## src/rtl/instr_fetch_unit.sv

```systemverilog
// PC / instruction-register stage in front of instr_memory: sequences fetches, hands
// instructions to decode over valid/ready, takes redirects and traps bad PCs.
module instr_fetch_unit #(
    parameter int unsigned           DATA_WIDTH = 32,
    parameter int unsigned           ADDR_WIDTH = 32,
    parameter logic [ADDR_WIDTH-1:0] TEXT_BASE  = 32'h0040_0000,
    parameter logic [ADDR_WIDTH-1:0] RESET_PC   = 32'h0040_0000,
    parameter int unsigned           MEM_WORDS  = 1024
) (
    input  logic                  clk,
    input  logic                  rst_n,
    input  logic                  start,
    output logic [ADDR_WIDTH-1:0] imem_addr,
    input  logic [DATA_WIDTH-1:0] imem_rd,
    output logic                  instr_valid,
    input  logic                  instr_ready,
    output logic [DATA_WIDTH-1:0] instr,
    output logic [ADDR_WIDTH-1:0] pc,
    output logic [ADDR_WIDTH-1:0] pc_plus4,
    input  logic                  redirect_valid,
    input  logic [ADDR_WIDTH-1:0] redirect_pc,
    output logic                  fault
);

    typedef enum logic [1:0] {
        IDLE  = 2'd0,
        FETCH = 2'd1,
        VALID = 2'd2,
        FAULT = 2'd3
    } state_t;

    state_t                  state;
    state_t                  state_next;
    logic [ADDR_WIDTH-1:0]   pc_next;
    logic [ADDR_WIDTH-1:0]   cand_pc;
    logic [ADDR_WIDTH-1:0]   cand_word;
    logic                    cand_bad;
    logic                    load_pc;
    logic                    instr_load;

    // imem_addr and pc_plus4 are pure functions of the pc register
    assign imem_addr = (pc - TEXT_BASE) >> 2;
    assign pc_plus4  = pc + ADDR_WIDTH'(4);

    // Next-state logic; a new pc is range-checked before it is loaded
    always_comb begin
        state_next = state;
        pc_next    = pc;
        cand_pc    = pc + ADDR_WIDTH'(4);
        load_pc    = 1'b0;
        instr_load = 1'b0;
        cand_word  = '0;
        cand_bad   = 1'b0;

        case (state)
            IDLE: begin
                if (start) begin
                    state_next = FETCH;
                end
            end
            FETCH: begin
                if (redirect_valid) begin
                    cand_pc = redirect_pc;
                    load_pc = 1'b1;
                end else begin
                    instr_load = 1'b1;
                    state_next = VALID;
                end
            end
            VALID: begin
                if (redirect_valid) begin
                    cand_pc = redirect_pc;
                    load_pc = 1'b1;
                end else if (instr_ready) begin
                    load_pc = 1'b1;
                end
            end
            default: begin
                state_next = FAULT;
            end
        endcase

        // A pc+4 wrap lands below TEXT_BASE and is caught by the lower-bound test
        cand_word = (cand_pc - TEXT_BASE) >> 2;
        cand_bad  = (cand_pc[1:0] != 2'b00) || (cand_pc < TEXT_BASE) ||
                    (cand_word >= ADDR_WIDTH'(MEM_WORDS));

        if (load_pc) begin
            pc_next    = cand_pc;
            state_next = cand_bad ? FAULT : FETCH;
        end
    end

    always_ff @(posedge clk or negedge rst_n) begin
        if (!rst_n) begin
            state       <= IDLE;
            pc          <= RESET_PC;
            instr       <= '0;
            instr_valid <= 1'b0;
            fault       <= 1'b0;
        end else begin
            state       <= state_next;
            pc          <= pc_next;
            instr_valid <= (state_next == VALID);
            fault       <= (state_next == FAULT);
            if (instr_load) begin
                instr <= imem_rd;
            end
        end
    end

endmodule

```

## config.mk

```make
export PLATFORM = ihp-sg13g2
export DESIGN_NAME = instr_fetch_unit
export DESIGN_NICKNAME = d
export VERILOG_FILES = /design/src/rtl/instr_fetch_unit.sv
export SDC_FILE = /design/constraint.sdc
export NUM_CORES = 1
export LEC_CHECK = 0
export BUFFER_PORTS_ARGS = -buffer_cell sg13g2_buf_1
export CAP_MARGIN = 20
export CORE_UTILIZATION = 50
export CTS_BUF_LIST = sg13g2_buf_8
export DETAILED_ROUTE_END_ITERATION = 12
export PLACE_DENSITY = 0.84
export SYNTH_ARGS = -nofsm -noshare
export SYNTH_HDL_FRONTEND = slang
export SYNTH_SLANG_ARGS = --single-unit
```

## constraint.sdc

```tcl
create_clock -name clk -period 4.6 [get_ports clk]
set_input_delay 0.23 -clock clk [delete_from_list [all_inputs] [get_ports clk]]
set_output_delay 0.23 -clock clk [all_outputs]
set_load 0.01 [all_outputs]
```

==> results of run 1 <==
==> report_power, final <==
part	switching [W]	total, W	internal [W]
Combinational	0.0000247	0.0000461	0.0000213
Sequential	0.00000431	0.000805	0.000800
Clock	0.000173	0.000450	0.000276
==> sequential cells by signal, indices dropped and copies added (netlist names) <==
signal / cells
instr: 32
pc: 32
state: 2
fault: 1
instr_valid: 1
==> cell type report <==
type                    instances  area share, %
inverters                      20           1.18
flip-flops and latches         68           36.0
tie cells                       2          0.157
clock buffers                  17           4.33
clock inverters                12          0.706
multi-input cells             311           38.8
repair buffers                240           18.8
==> worst paths after layout <==
| kind | start | to | slack, ns | depth (start not counted) |
|---|---|---|---|---|
| worst max-delay path | pc[11]$_DFFE_PN0P_ | pc_plus4[19] | 2.52 | 6 |
| worst min-delay path | imem_rd[30] | instr[30]$_DFFE_PN0P_ | 0.19 | 2 |
| worst max register to register | pc[11]$_DFFE_PN0P_ | fault$_DFF_PN0_ | 2.53 | 7 |
| worst min register to register | instr[18]$_DFFE_PN0P_ | instr[18]$_DFFE_PN0P_ | 0.32 | 1 |
| max in group asynchronous | rst_n | instr[4]$_DFFE_PN0P_ | 3.40 | 5 |
| min in group asynchronous | rst_n | pc[20]$_DFFE_PN0P_ | 0.29 | 1 |
==> logic make-up (layout without fill, tap and decap cells) <==
| family | count (synthesis) | after routing |
|---|---|---|
| buffers and inverters | 91 | 289 |
| XOR/XNOR | 36 | 36 |
| AO/OA/AOI/OAI | 72 | 72 |
| flip-flops | 68 | 68 |
| multiplexers | 43 | 43 |
| AND/OR/NAND/NOR | 160 | 160 |
| other | 1 | 2 |
==> critical path, stage by stage (launching register included) <==
cell and delay, ns:
dfrbpq_1 0.26, nand4_1 0.34, nor4_2 0.41, buf_1 0.23, and2_1 0.17, xnor2_1 0.11, buf_1 0.11
==> Yosys cell counts <==
library cell  instances  area share (%)
a21o_1                4            0.65
a21oi_1              17             2.0
a221oi_1             11             2.0
a22oi_1               7            0.97
and2_1               10             1.2
and3_1                6            0.97
and4_1                7             1.3
buf_1                52             4.8
buf_16                2             1.2
buf_2                 4            0.46
buf_4                 2            0.37
buf_8                11             3.3
dfrbpq_1             68              43
inv_1                20             1.4
mux2_1               43              10
nand2_1              31             2.9
nand2b_1             17             2.0
nand3_1              19             2.2
nand3b_1              2            0.32
nand4_1              15             2.1
nor2_1               18             1.7
nor2b_1               2            0.23
nor3_1               14             1.6
nor3_2                2            0.42
nor4_1                4            0.56
nor4_2                2            0.56
o21ai_1              33             3.8
or2_1                 2            0.23
or3_1                 4            0.65
or4_1                 5            0.93
tielo                 1           0.093
xnor2_1              24             4.4
xor2_1               12             2.2
==> stage by stage <==
stage	hold WS [ns]	utilization [%]	area, um^2
floorplan	0.325	-	7840
global placement	0.308	58.2	8790
detailed placement	0.311	58.2	8790
CTS	0.180	61.3	9250
global route	0.166	61.3	9250
finish	0.195	61.3	9250
==> cell usage in the layout (no fill, tap or decap), drive strengths merged, types with 7 or more instances in the layout <==
| master | instances |
|---|---|
| a22oi | 7 |
| inv | 32 |
| nand2b | 17 |
| nor3 | 16 |
| mux2 | 43 |
| dfrbpq | 68 |
| buf | 257 |
| and2 | 10 |
| a221oi | 11 |
| and4 | 7 |
| nor2 | 18 |
| o21ai | 33 |
| nand2 | 31 |
| nand4 | 15 |
| a21oi | 17 |
| xor2 | 12 |
| xnor2 | 24 |
| nand3 | 19 |
==> per-layer routing <==
layer   wire length (um)  up-vias
Metal5                 0        -
Metal4               710        0
Metal3              9480      110
Metal2              9320     1897
Metal1                 -     2048
==> flow_metrics.env, run 1 <==
export IMPL_vias_per_cell=6.05
export IMPL_postCtsSetupRepairBufs=0
export IMPL_crit_type="reg2out"
export IMPL_synth_area_per_cell_um2=16.6
export IMPL_start_util_pct=51.9
export IMPL_grt_util_metal4_pct=0
export IMPL_port_buffers=196
export IMPL_power_density_nw_per_um2=141
export IMPL_nets=729
export IMPL_worst_setup_path_start_kind="flip-flop"
export IMPL_grt_use_metal2_pct=25.0
export IMPL_cp_max_fo=8
export IMPL_post_route_period_util_pct=45.2
export IMPL_maxCapViolCount=0
export IMPL_synth_comb_area_leader="simple AND/OR/NAND/NOR gates"
export IMPL_cts_root_buf="buf_8"
export IMPL_routed_via_count=4055
export IMPL_ys_warn_count=1
export IMPL_diodes=0
export IMPL_yosysSeqAreaShare_pct=42.6
export IMPL_die_height_um=160
export IMPL_gr_usage_metal3_pct=17.0
export IMPL_cts_buffer_depth=2
export IMPL_synth_compound_area_share_pct=9.45
export IMPL_row_count=32
export IMPL_vdd_ir_drop_max_mv=4.31
export IMPL_run_status="complete, but fails checks"
export IMPL_ys_seq_elements=68
export IMPL_die_x_um=160
export IMPL_hold_viol=0
export IMPL_top_usage_layer="Metal2"
export IMPL_grt_remaining_overflow=0
export IMPL_clock_sinks=68
export IMPL_boundaryPins=199
export IMPL_multi_input_area_um2=3590
export IMPL_grt_pass1_vias=4184
export IMPL_critPathRequiredTime_ns=4.37
export IMPL_finalPower_w=0.00130
export IMPL_netlist_instances=471
export IMPL_grt_pass1_wl_mm=29.9
export IMPL_place_inst=641
export IMPL_dr_pass1_iters=4
export IMPL_clock_skew_ns=0.00815
export IMPL_drtIter0Drc=250
export IMPL_dp_hpwl_mm=16.0
export IMPL_synth_simple_area_share_pct=19.7
export IMPL_finalWorstSetupSlack_ns=2.52
export IMPL_nFillCells=777
export IMPL_leakagePower_nw=419
export IMPL_antenna_found_initial=0
export IMPL_hp_class="in2reg"
export IMPL_fin_crit_ns=2.08
export IMPL_drc=0
export IMPL_worst_setup_path_end_kind="output port"
export IMPL_place_congestion=0.574
export IMPL_post_place_ws_ns=2.58
export IMPL_setup_viol=0
export IMPL_synth_mux_area_share_pct=9.97
export IMPL_regArea_um2=3330
export IMPL_drv_fanout=1
export IMPL_syn_to_final_growth_pct=18.2
export IMPL_violations="fanout limit"
export IMPL_layout_cells_non_filler=670
export IMPL_cts_resized=0
export IMPL_synth_xor_area_share_pct=6.67
export IMPL_drive_gt1_share_pct=3.13
export IMPL_rsz0062_at_grt="no"
export IMPL_final_antenna_net_count=0
export IMPL_setup_tns_ns=0
export IMPL_wirelength_mm=19.5
export IMPL_die_area_um2=25600
export IMPL_routedWlPerCell_um=29.1
export IMPL_netlist_area_um2=7830
export IMPL_hold_buffers=0
export IMPL_worst_slew_pin_slew_ns=0.448
export IMPL_cts_tree="built"
export IMPL_synth_cell_types=33
export IMPL_cp_arrival_ns=1.85
export IMPL_relSlewSlack_pct=82.1
export IMPL_core_um2=15100
export IMPL_nWellTaps=0
export IMPL_h_tree_depth=4
export IMPL_slew_violations=0
export IMPL_grt_use_total_pct=10.3
export IMPL_cts_buffers=17
export IMPL_grt_max_degree=17
export IMPL_clock_fmax_ghz=0.480
export IMPL_clk_latency_ns=0.23
export IMPL_clk_pin_slew_ns=0.03
Note: power is estimated with default switching activity, not from simulation.
==> run 2: changes to the inputs <==
--- a/config.mk
+++ b/config.mk
@@ -7,10 +7,10 @@
 export LEC_CHECK = 0
 export BUFFER_PORTS_ARGS = -buffer_cell sg13g2_buf_1
 export CAP_MARGIN = 20
-export CORE_UTILIZATION = 50
+export CORE_UTILIZATION = 46
 export CTS_BUF_LIST = sg13g2_buf_8
 export DETAILED_ROUTE_END_ITERATION = 12
-export PLACE_DENSITY = 0.84
+export PLACE_DENSITY = 0.81
 export SYNTH_ARGS = -nofsm -noshare
 export SYNTH_HDL_FRONTEND = slang
 export SYNTH_SLANG_ARGS = --single-unit
==> constraint.sdc (replaced) <==
create_clock -name clk -period 1.8 [get_ports clk]
set_input_delay 0.09 -clock clk [delete_from_list [all_inputs] [get_ports clk]]
set_output_delay 0.09 -clock clk [all_outputs]
set_load 0.01 [all_outputs]
==> flow_metrics.env, run 2 (same netlist as run 1, synthesis figures left out) <==
export IMPL_layout_commonest_cell="buf_1"
export IMPL_wirelength_mm=19.9
export IMPL_cts_buffer_depth=2
export IMPL_drv_fanout=1
export IMPL_reg_top3="instr (32), pc (32), state (2)"
export IMPL_dr_pass1_iters=4
export IMPL_crit_type="reg2reg"
export IMPL_cts_tree="built"
export IMPL_cp_endpoint="fault$_DFF_PN0_"
export IMPL_run_status="complete, but fails checks"
export IMPL_boundaryPins=199
export IMPL_place_congestion=0.553
export IMPL_wl_metal2_mm=9.62
export IMPL_nWellTaps=0
export IMPL_clk_pin_slew_ns=0.03
export IMPL_worst_slew_pin_slew_ns=0.311
export IMPL_hold_buffers=0
export IMPL_vdd_ir_drop_max_mv=4.36
export IMPL_hold_viol=0
export IMPL_r2r_setup_slack_ns=0.10
export IMPL_routedWlPerCell_um=28.2
export IMPL_setup_viol=0
export IMPL_grt_pass1_vias=4236
export IMPL_cts_root_buf="buf_8"
export IMPL_syn_to_final_growth_pct=21.9
export IMPL_cp_arrival_ns=1.79
export IMPL_hp_class="in2reg"
export IMPL_diodes=0
export IMPL_die_area_um2=27400
export IMPL_clock_skew_ns=0.00253
export IMPL_wl_metal3_mm=9.59
export IMPL_port_buffers=196
export IMPL_drtIter0Drc=252
export IMPL_dp_hpwl_mm=16.5
export IMPL_cts_buffers=17
export IMPL_power_density_nw_per_um2=347
export IMPL_die_x_um=165
export IMPL_clock_fmax_ghz=0.589
export IMPL_worst_setup_path_start_kind="flip-flop"
export IMPL_grt_max_degree=17
export IMPL_layout_common_cells="buf_1 (267), dfrbpq_1 (68), mux2_1 (43)"
export IMPL_whs_path_depth=2
export IMPL_wl_metal4_um=712
export IMPL_vias_per_cell=5.98
export IMPL_relSlewSlack_pct=87.6
export IMPL_clk_latency_ns=0.22
export IMPL_start_util_pct=46.8
export IMPL_critPathRequiredTime_ns=1.89
export IMPL_reg2reg_to="fault$_DFF_PN0_"
export IMPL_place_inst=670
export IMPL_routed_via_count=4220
export IMPL_grt_pass1_wl_mm=29.5
export IMPL_final_antenna_net_count=0
export IMPL_row_count=34
export IMPL_antenna_found_initial=0
export IMPL_nets=765
export IMPL_grt_remaining_overflow=0
export IMPL_fin_crit_ns=1.70
export IMPL_slew_violations=0
export IMPL_h_tree_depth=4
export IMPL_startpoint="pc[19]$_DFFE_PN0P_"
export IMPL_cp_max_fo=6
export IMPL_setup_tns_ns=0
export IMPL_drc=0
export IMPL_die_height_um=165
export IMPL_r2r_worst_path_cells=8
export IMPL_clock_sinks=68
export IMPL_grt_use_total_pct=9.57
export IMPL_drive_gt1_share_pct=4.53
export IMPL_maxCapViolCount=0
export IMPL_post_route_period_util_pct=94.4
export IMPL_layout_cells_non_filler=706
export IMPL_worst_setup_path_end_kind="flip-flop"
export IMPL_worstReg2RegStart="pc[19]$_DFFE_PN0P_"
export IMPL_finalInstanceArea_um2=9540
export IMPL_core_um2=16700
export IMPL_violations="fanout limit"
export IMPL_leakagePower_nw=499
export IMPL_placedInstanceArea_um2=9000
-- run 2: changes by cell type in the layout (fill, tap and decap cells not counted) --
cell / before / now
nor3_2: 2 / 4
buf_1: 240 / 267
buf_2: 0 / 9
nor3_1: 14 / 12
-- run 2: metal layers --
| layer | GRT usage [%] | vias up | share of wire, % |
|---|---|---|---|
| Metal5 | 0 | - | 0.090 |
| Metal4 | 0.0506 | 2 | 3.6 |
| Metal3 | 15.8 | 123 | 48 |
| Metal2 | 23.1 | 1977 | 48 |
| Metal1 | - | 2118 | - |
-- run 2: critical path, cell delays in order, from the launching register on --
cell      delay (ns)
dfrbpq_1        0.24
nand4_1         0.26
nor3_2          0.16
buf_2           0.15
nand3_1         0.15
mux2_1          0.18
and4_1          0.16
and4_1          0.19
a221oi_1        0.08
-- run 2: where the power goes --
group          switching [W]  internal (W)
clock               0.000426      0.000706
combinational      0.0000635     0.0000554
sequential         0.0000106       0.00205
-- run 2: worst min path at each step --
stage | start | endpoint | slack, ns
2_1_floorplan | rst_n | fault$_DFF_PN0_ | 0.19
3_3_place_gp | imem_rd[29] | instr[29]$_DFFE_PN0P_ | 0.28
3_5_place_dp | imem_rd[4] | instr[4]$_DFFE_PN0P_ | 0.28
4_1_cts | imem_rd[4] | instr[4]$_DFFE_PN0P_ | 0.05
5_1_grt | imem_rd[29] | instr[29]$_DFFE_PN0P_ | 0.05
6_report | imem_rd[29] | instr[29]$_DFFE_PN0P_ | 0.06
-- run 2: cell type report --
class                   count  area, um^2
tie cells                   2        14.5
multi-input cells         311        3600
inverters                  20         109
clock inverters            12        65.3
fillers                   909        7170
flip-flops and latches     68        3330
repair buffers            276        2020
clock buffers              17         401
-- run 2: timing repair --
| action | CTS | global route |
|---|---|---|
| gates resized for setup | 0 | 4 |
| setup buffers | 0 | 7 |
| setup endpoints to repair | 0 | 7 |
-- run 2: stage by stage --
step	worst slack (ns)	util [%]	hold WS (ns)	power, W
global placement	0.114	53.9	0.281	0.00219
global route	-0.0318	57.1	0.0474	0.00340
detailed placement	0.0891	53.9	0.282	0.00219
finish	0.101	57.1	0.0635	0.00331
CTS	0.0361	56.7	0.0497	0.00333
floorplan	0.128	-	0.187	0.00210
==> run 3: changes to the inputs <==
--- a/config.mk
+++ b/config.mk
@@ -7,10 +7,11 @@
 export LEC_CHECK = 0
 export BUFFER_PORTS_ARGS = -buffer_cell sg13g2_buf_1
 export CAP_MARGIN = 20
-export CORE_UTILIZATION = 46
+export CORE_ASPECT_RATIO = 0.8
+export CORE_UTILIZATION = 50
 export CTS_BUF_LIST = sg13g2_buf_8
 export DETAILED_ROUTE_END_ITERATION = 12
-export PLACE_DENSITY = 0.81
+export PLACE_DENSITY = 0.84
 export SYNTH_ARGS = -nofsm -noshare
 export SYNTH_HDL_FRONTEND = slang
 export SYNTH_SLANG_ARGS = --single-unit
==> constraint.sdc (replaced) <==
create_clock -name clk -period 1.9 [get_ports clk]
set_input_delay 0.095 -clock clk [delete_from_list [all_inputs] [get_ports clk]]
set_output_delay 0.095 -clock clk [all_outputs]
set_load 0.02 [all_outputs]
==> flow_metrics.env, run 3 (same netlist as run 1, synthesis figures left out) <==
export IMPL_layout_commonest_cell="buf_1"
export IMPL_finalInstanceArea_um2=9490
export IMPL_relSlewSlack_pct=87.3
export IMPL_hold_viol=0
export IMPL_routedWlPerCell_um=29.6
export IMPL_post_route_period_util_pct=93.2
export IMPL_nWellTaps=0
export IMPL_drtIter0Drc=233
export IMPL_clk_latency_ns=0.22
export IMPL_p_int_w=0.00266
export IMPL_clock_fmax_ghz=0.565
export IMPL_start_util_pct=51.3
export IMPL_die_area_um2=25700
export IMPL_hold_buffers=0
export IMPL_finalWorstSetupSlack_ns=0.129
export IMPL_grt_remaining_overflow=0
export IMPL_row_count=29
export IMPL_cts_root_buf="buf_8"
export IMPL_cts_buffer_depth=2
export IMPL_hp_class="in2reg"
export IMPL_clock_sinks=68
export IMPL_cts_buffers=17
export IMPL_p_comb_share_pct=4.0
export IMPL_grt_use_total_pct=10.6
export IMPL_final_antenna_net_count=0
export IMPL_diodes=0
export IMPL_vdd_ir_drop_max_mv=12.5
export IMPL_setup_viol=0
export IMPL_path_cells="nand4_1 -> nor3_2 -> buf_1 -> nand4_1 -> nand3_1 -> nand4_1 -> nor4_2 -> a221oi_1"
export IMPL_worst_slew_pin_slew_ns=0.318
export IMPL_nFillCells=809
export IMPL_setup_tns_ns=0
export IMPL_grt_pass1_wl_mm=30.6
export IMPL_post_place_ws_ns=0.0324
export IMPL_multi_input_area_um2=3610
export IMPL_nets=758
export IMPL_clk_pin_slew_ns=0.03
export IMPL_syn_to_final_growth_pct=21.3
export IMPL_reg_top3="instr (32), pc (32), state (2)"
export IMPL_cts_tree="built"
export IMPL_antenna_found_initial=0
export IMPL_power_frac_clock_pct=34.4
export IMPL_vias_per_cell=6.04
export IMPL_seqPwrFrac_pct=61.6
export IMPL_routed_via_count=4222
export IMPL_dp_hpwl_mm=16.9
export IMPL_cp_max_fo=6
export IMPL_die_height_um=147
export IMPL_grt_max_degree=17
export IMPL_slew_violations=0
export IMPL_place_congestion=0.556
export IMPL_boundaryPins=199
export IMPL_clock_skew_ns=0.00424
export IMPL_drv_fanout=1
export IMPL_path_common_cell="nand4_1"
export IMPL_maxCapViolCount=0
export IMPL_h_tree_depth=4
export IMPL_grt_pass1_vias=4168
export IMPL_wirelength_mm=20.7
export IMPL_critPathMaxStageDelay_ns=0.25
export IMPL_p_switching_w=0.000505
export IMPL_drive_gt1_share_pct=4.29
export IMPL_fin_crit_ns=1.77
export IMPL_regArea_um2=3330
export IMPL_critPathRequiredTime_ns=1.99
export IMPL_cp_slowest_cell="nand4_1"
export IMPL_power_density_nw_per_um2=333
export IMPL_violations="fanout limit"
export IMPL_switching_share_pct=15.9
export IMPL_core_um2=15300
export IMPL_worst_setup_path_start_kind="flip-flop"
export IMPL_port_buffers=196
export IMPL_cp_arrival_ns=1.86
export IMPL_run_status="complete, but fails checks"
export IMPL_leakagePower_nw=411
export IMPL_drc=0
export IMPL_crit_type="reg2reg"
export IMPL_die_x_um=175
export IMPL_layout_common_cells="buf_1 (263), dfrbpq_1 (67), mux2_1 (43)"
export IMPL_dr_pass1_iters=4
export IMPL_worst_setup_path_end_kind="flip-flop"
export IMPL_placedInstanceArea_um2=8920
## run 3: cell count changes in the layout (fill, tap and decap cells not counted)
| cell | delta |
|---|---|
| buf_2 | -3 |
| buf_1 | -4 |
| dfrbpq_1 | -1 |
| nor4_1 | -1 |
| dfrbpq_2 | +1 |
| nor3_1 | +1 |
| nor3_2 | -1 |
| nor4_2 | +1 |
## run 3: final timing paths
path | start | end | slack [ns] | depth (start not counted)
worst min-delay path | imem_rd[12] | instr[12]$_DFFE_PN0P_ | 0.06 | 2
worst min register to register | instr[27]$_DFFE_PN0P_ | instr[27]$_DFFE_PN0P_ | 0.31 | 1
worst max register to register | pc[19]$_DFFE_PN0P_ | fault$_DFF_PN0_ | 0.13 | 8
worst max-delay path | pc[19]$_DFFE_PN0P_ | fault$_DFF_PN0_ | 0.13 | 8
max in group asynchronous | rst_n | pc[7]$_DFFE_PN0P_ | 1.08 | 3
min in group asynchronous | rst_n | pc[24]$_DFFE_PN0P_ | 0.22 | 1
## run 3: critical path: cells and delay by family, from the launching register on
family,cells,cell delay [ns]
compound gates,1,0.12
simple gates,6,1.12
buf+inv,1,0.16
flops,1,0.24
## run 3: timing repair
| action | CTS | global route |
|---|---|---|
| gates resized for setup | 0 | 4 |
| endpoints found under the setup margin | 0 | 7 |
| setup buffers | 0 | 12 |
## run 3: metrics by stage
step                hold WS, ns  total power (W)  cells  utilization (%)
CTS                      0.0486          0.00318    687             61.5
detailed placement        0.285          0.00209    658             58.4
global placement          0.282          0.00209    658             58.4
floorplan                 0.192          0.00201    472                -
global route             0.0398          0.00325    699             62.2
finish                   0.0623          0.00316    699             62.2
## run 3: per-layer routing
metal	vias to the layer above	routed length, um	global-route usage, %
Metal1	2108	-	-
Metal2	1975	11000	27.2
Metal3	137	9020	16.2
Metal4	2	692	0.125
Metal5	-	8	0
## run 3: layout make-up
| class | count | area share (%) |
|---|---|---|
| Multi-Input combinational cell | 311 | 38.0 |
| Sequential cell | 68 | 35.1 |
| Timing Repair Buffer | 269 | 20.7 |
| Clock buffer | 17 | 4.22 |
| Inverter | 20 | 1.15 |
| Clock inverter | 12 | 0.688 |
| Tie cell | 2 | 0.153 |
## run 3: power groups by stage
stage                     Sequential, W  Combinational (W)  Clock, W
after global routing            0.00195           0.000137   0.00117
after CTS                       0.00195           0.000126   0.00111
after detailed placement        0.00197           0.000125         0
final                           0.00195           0.000126   0.00109
after floorplan                 0.00198          0.0000235         0
after global placement          0.00196           0.000122         0
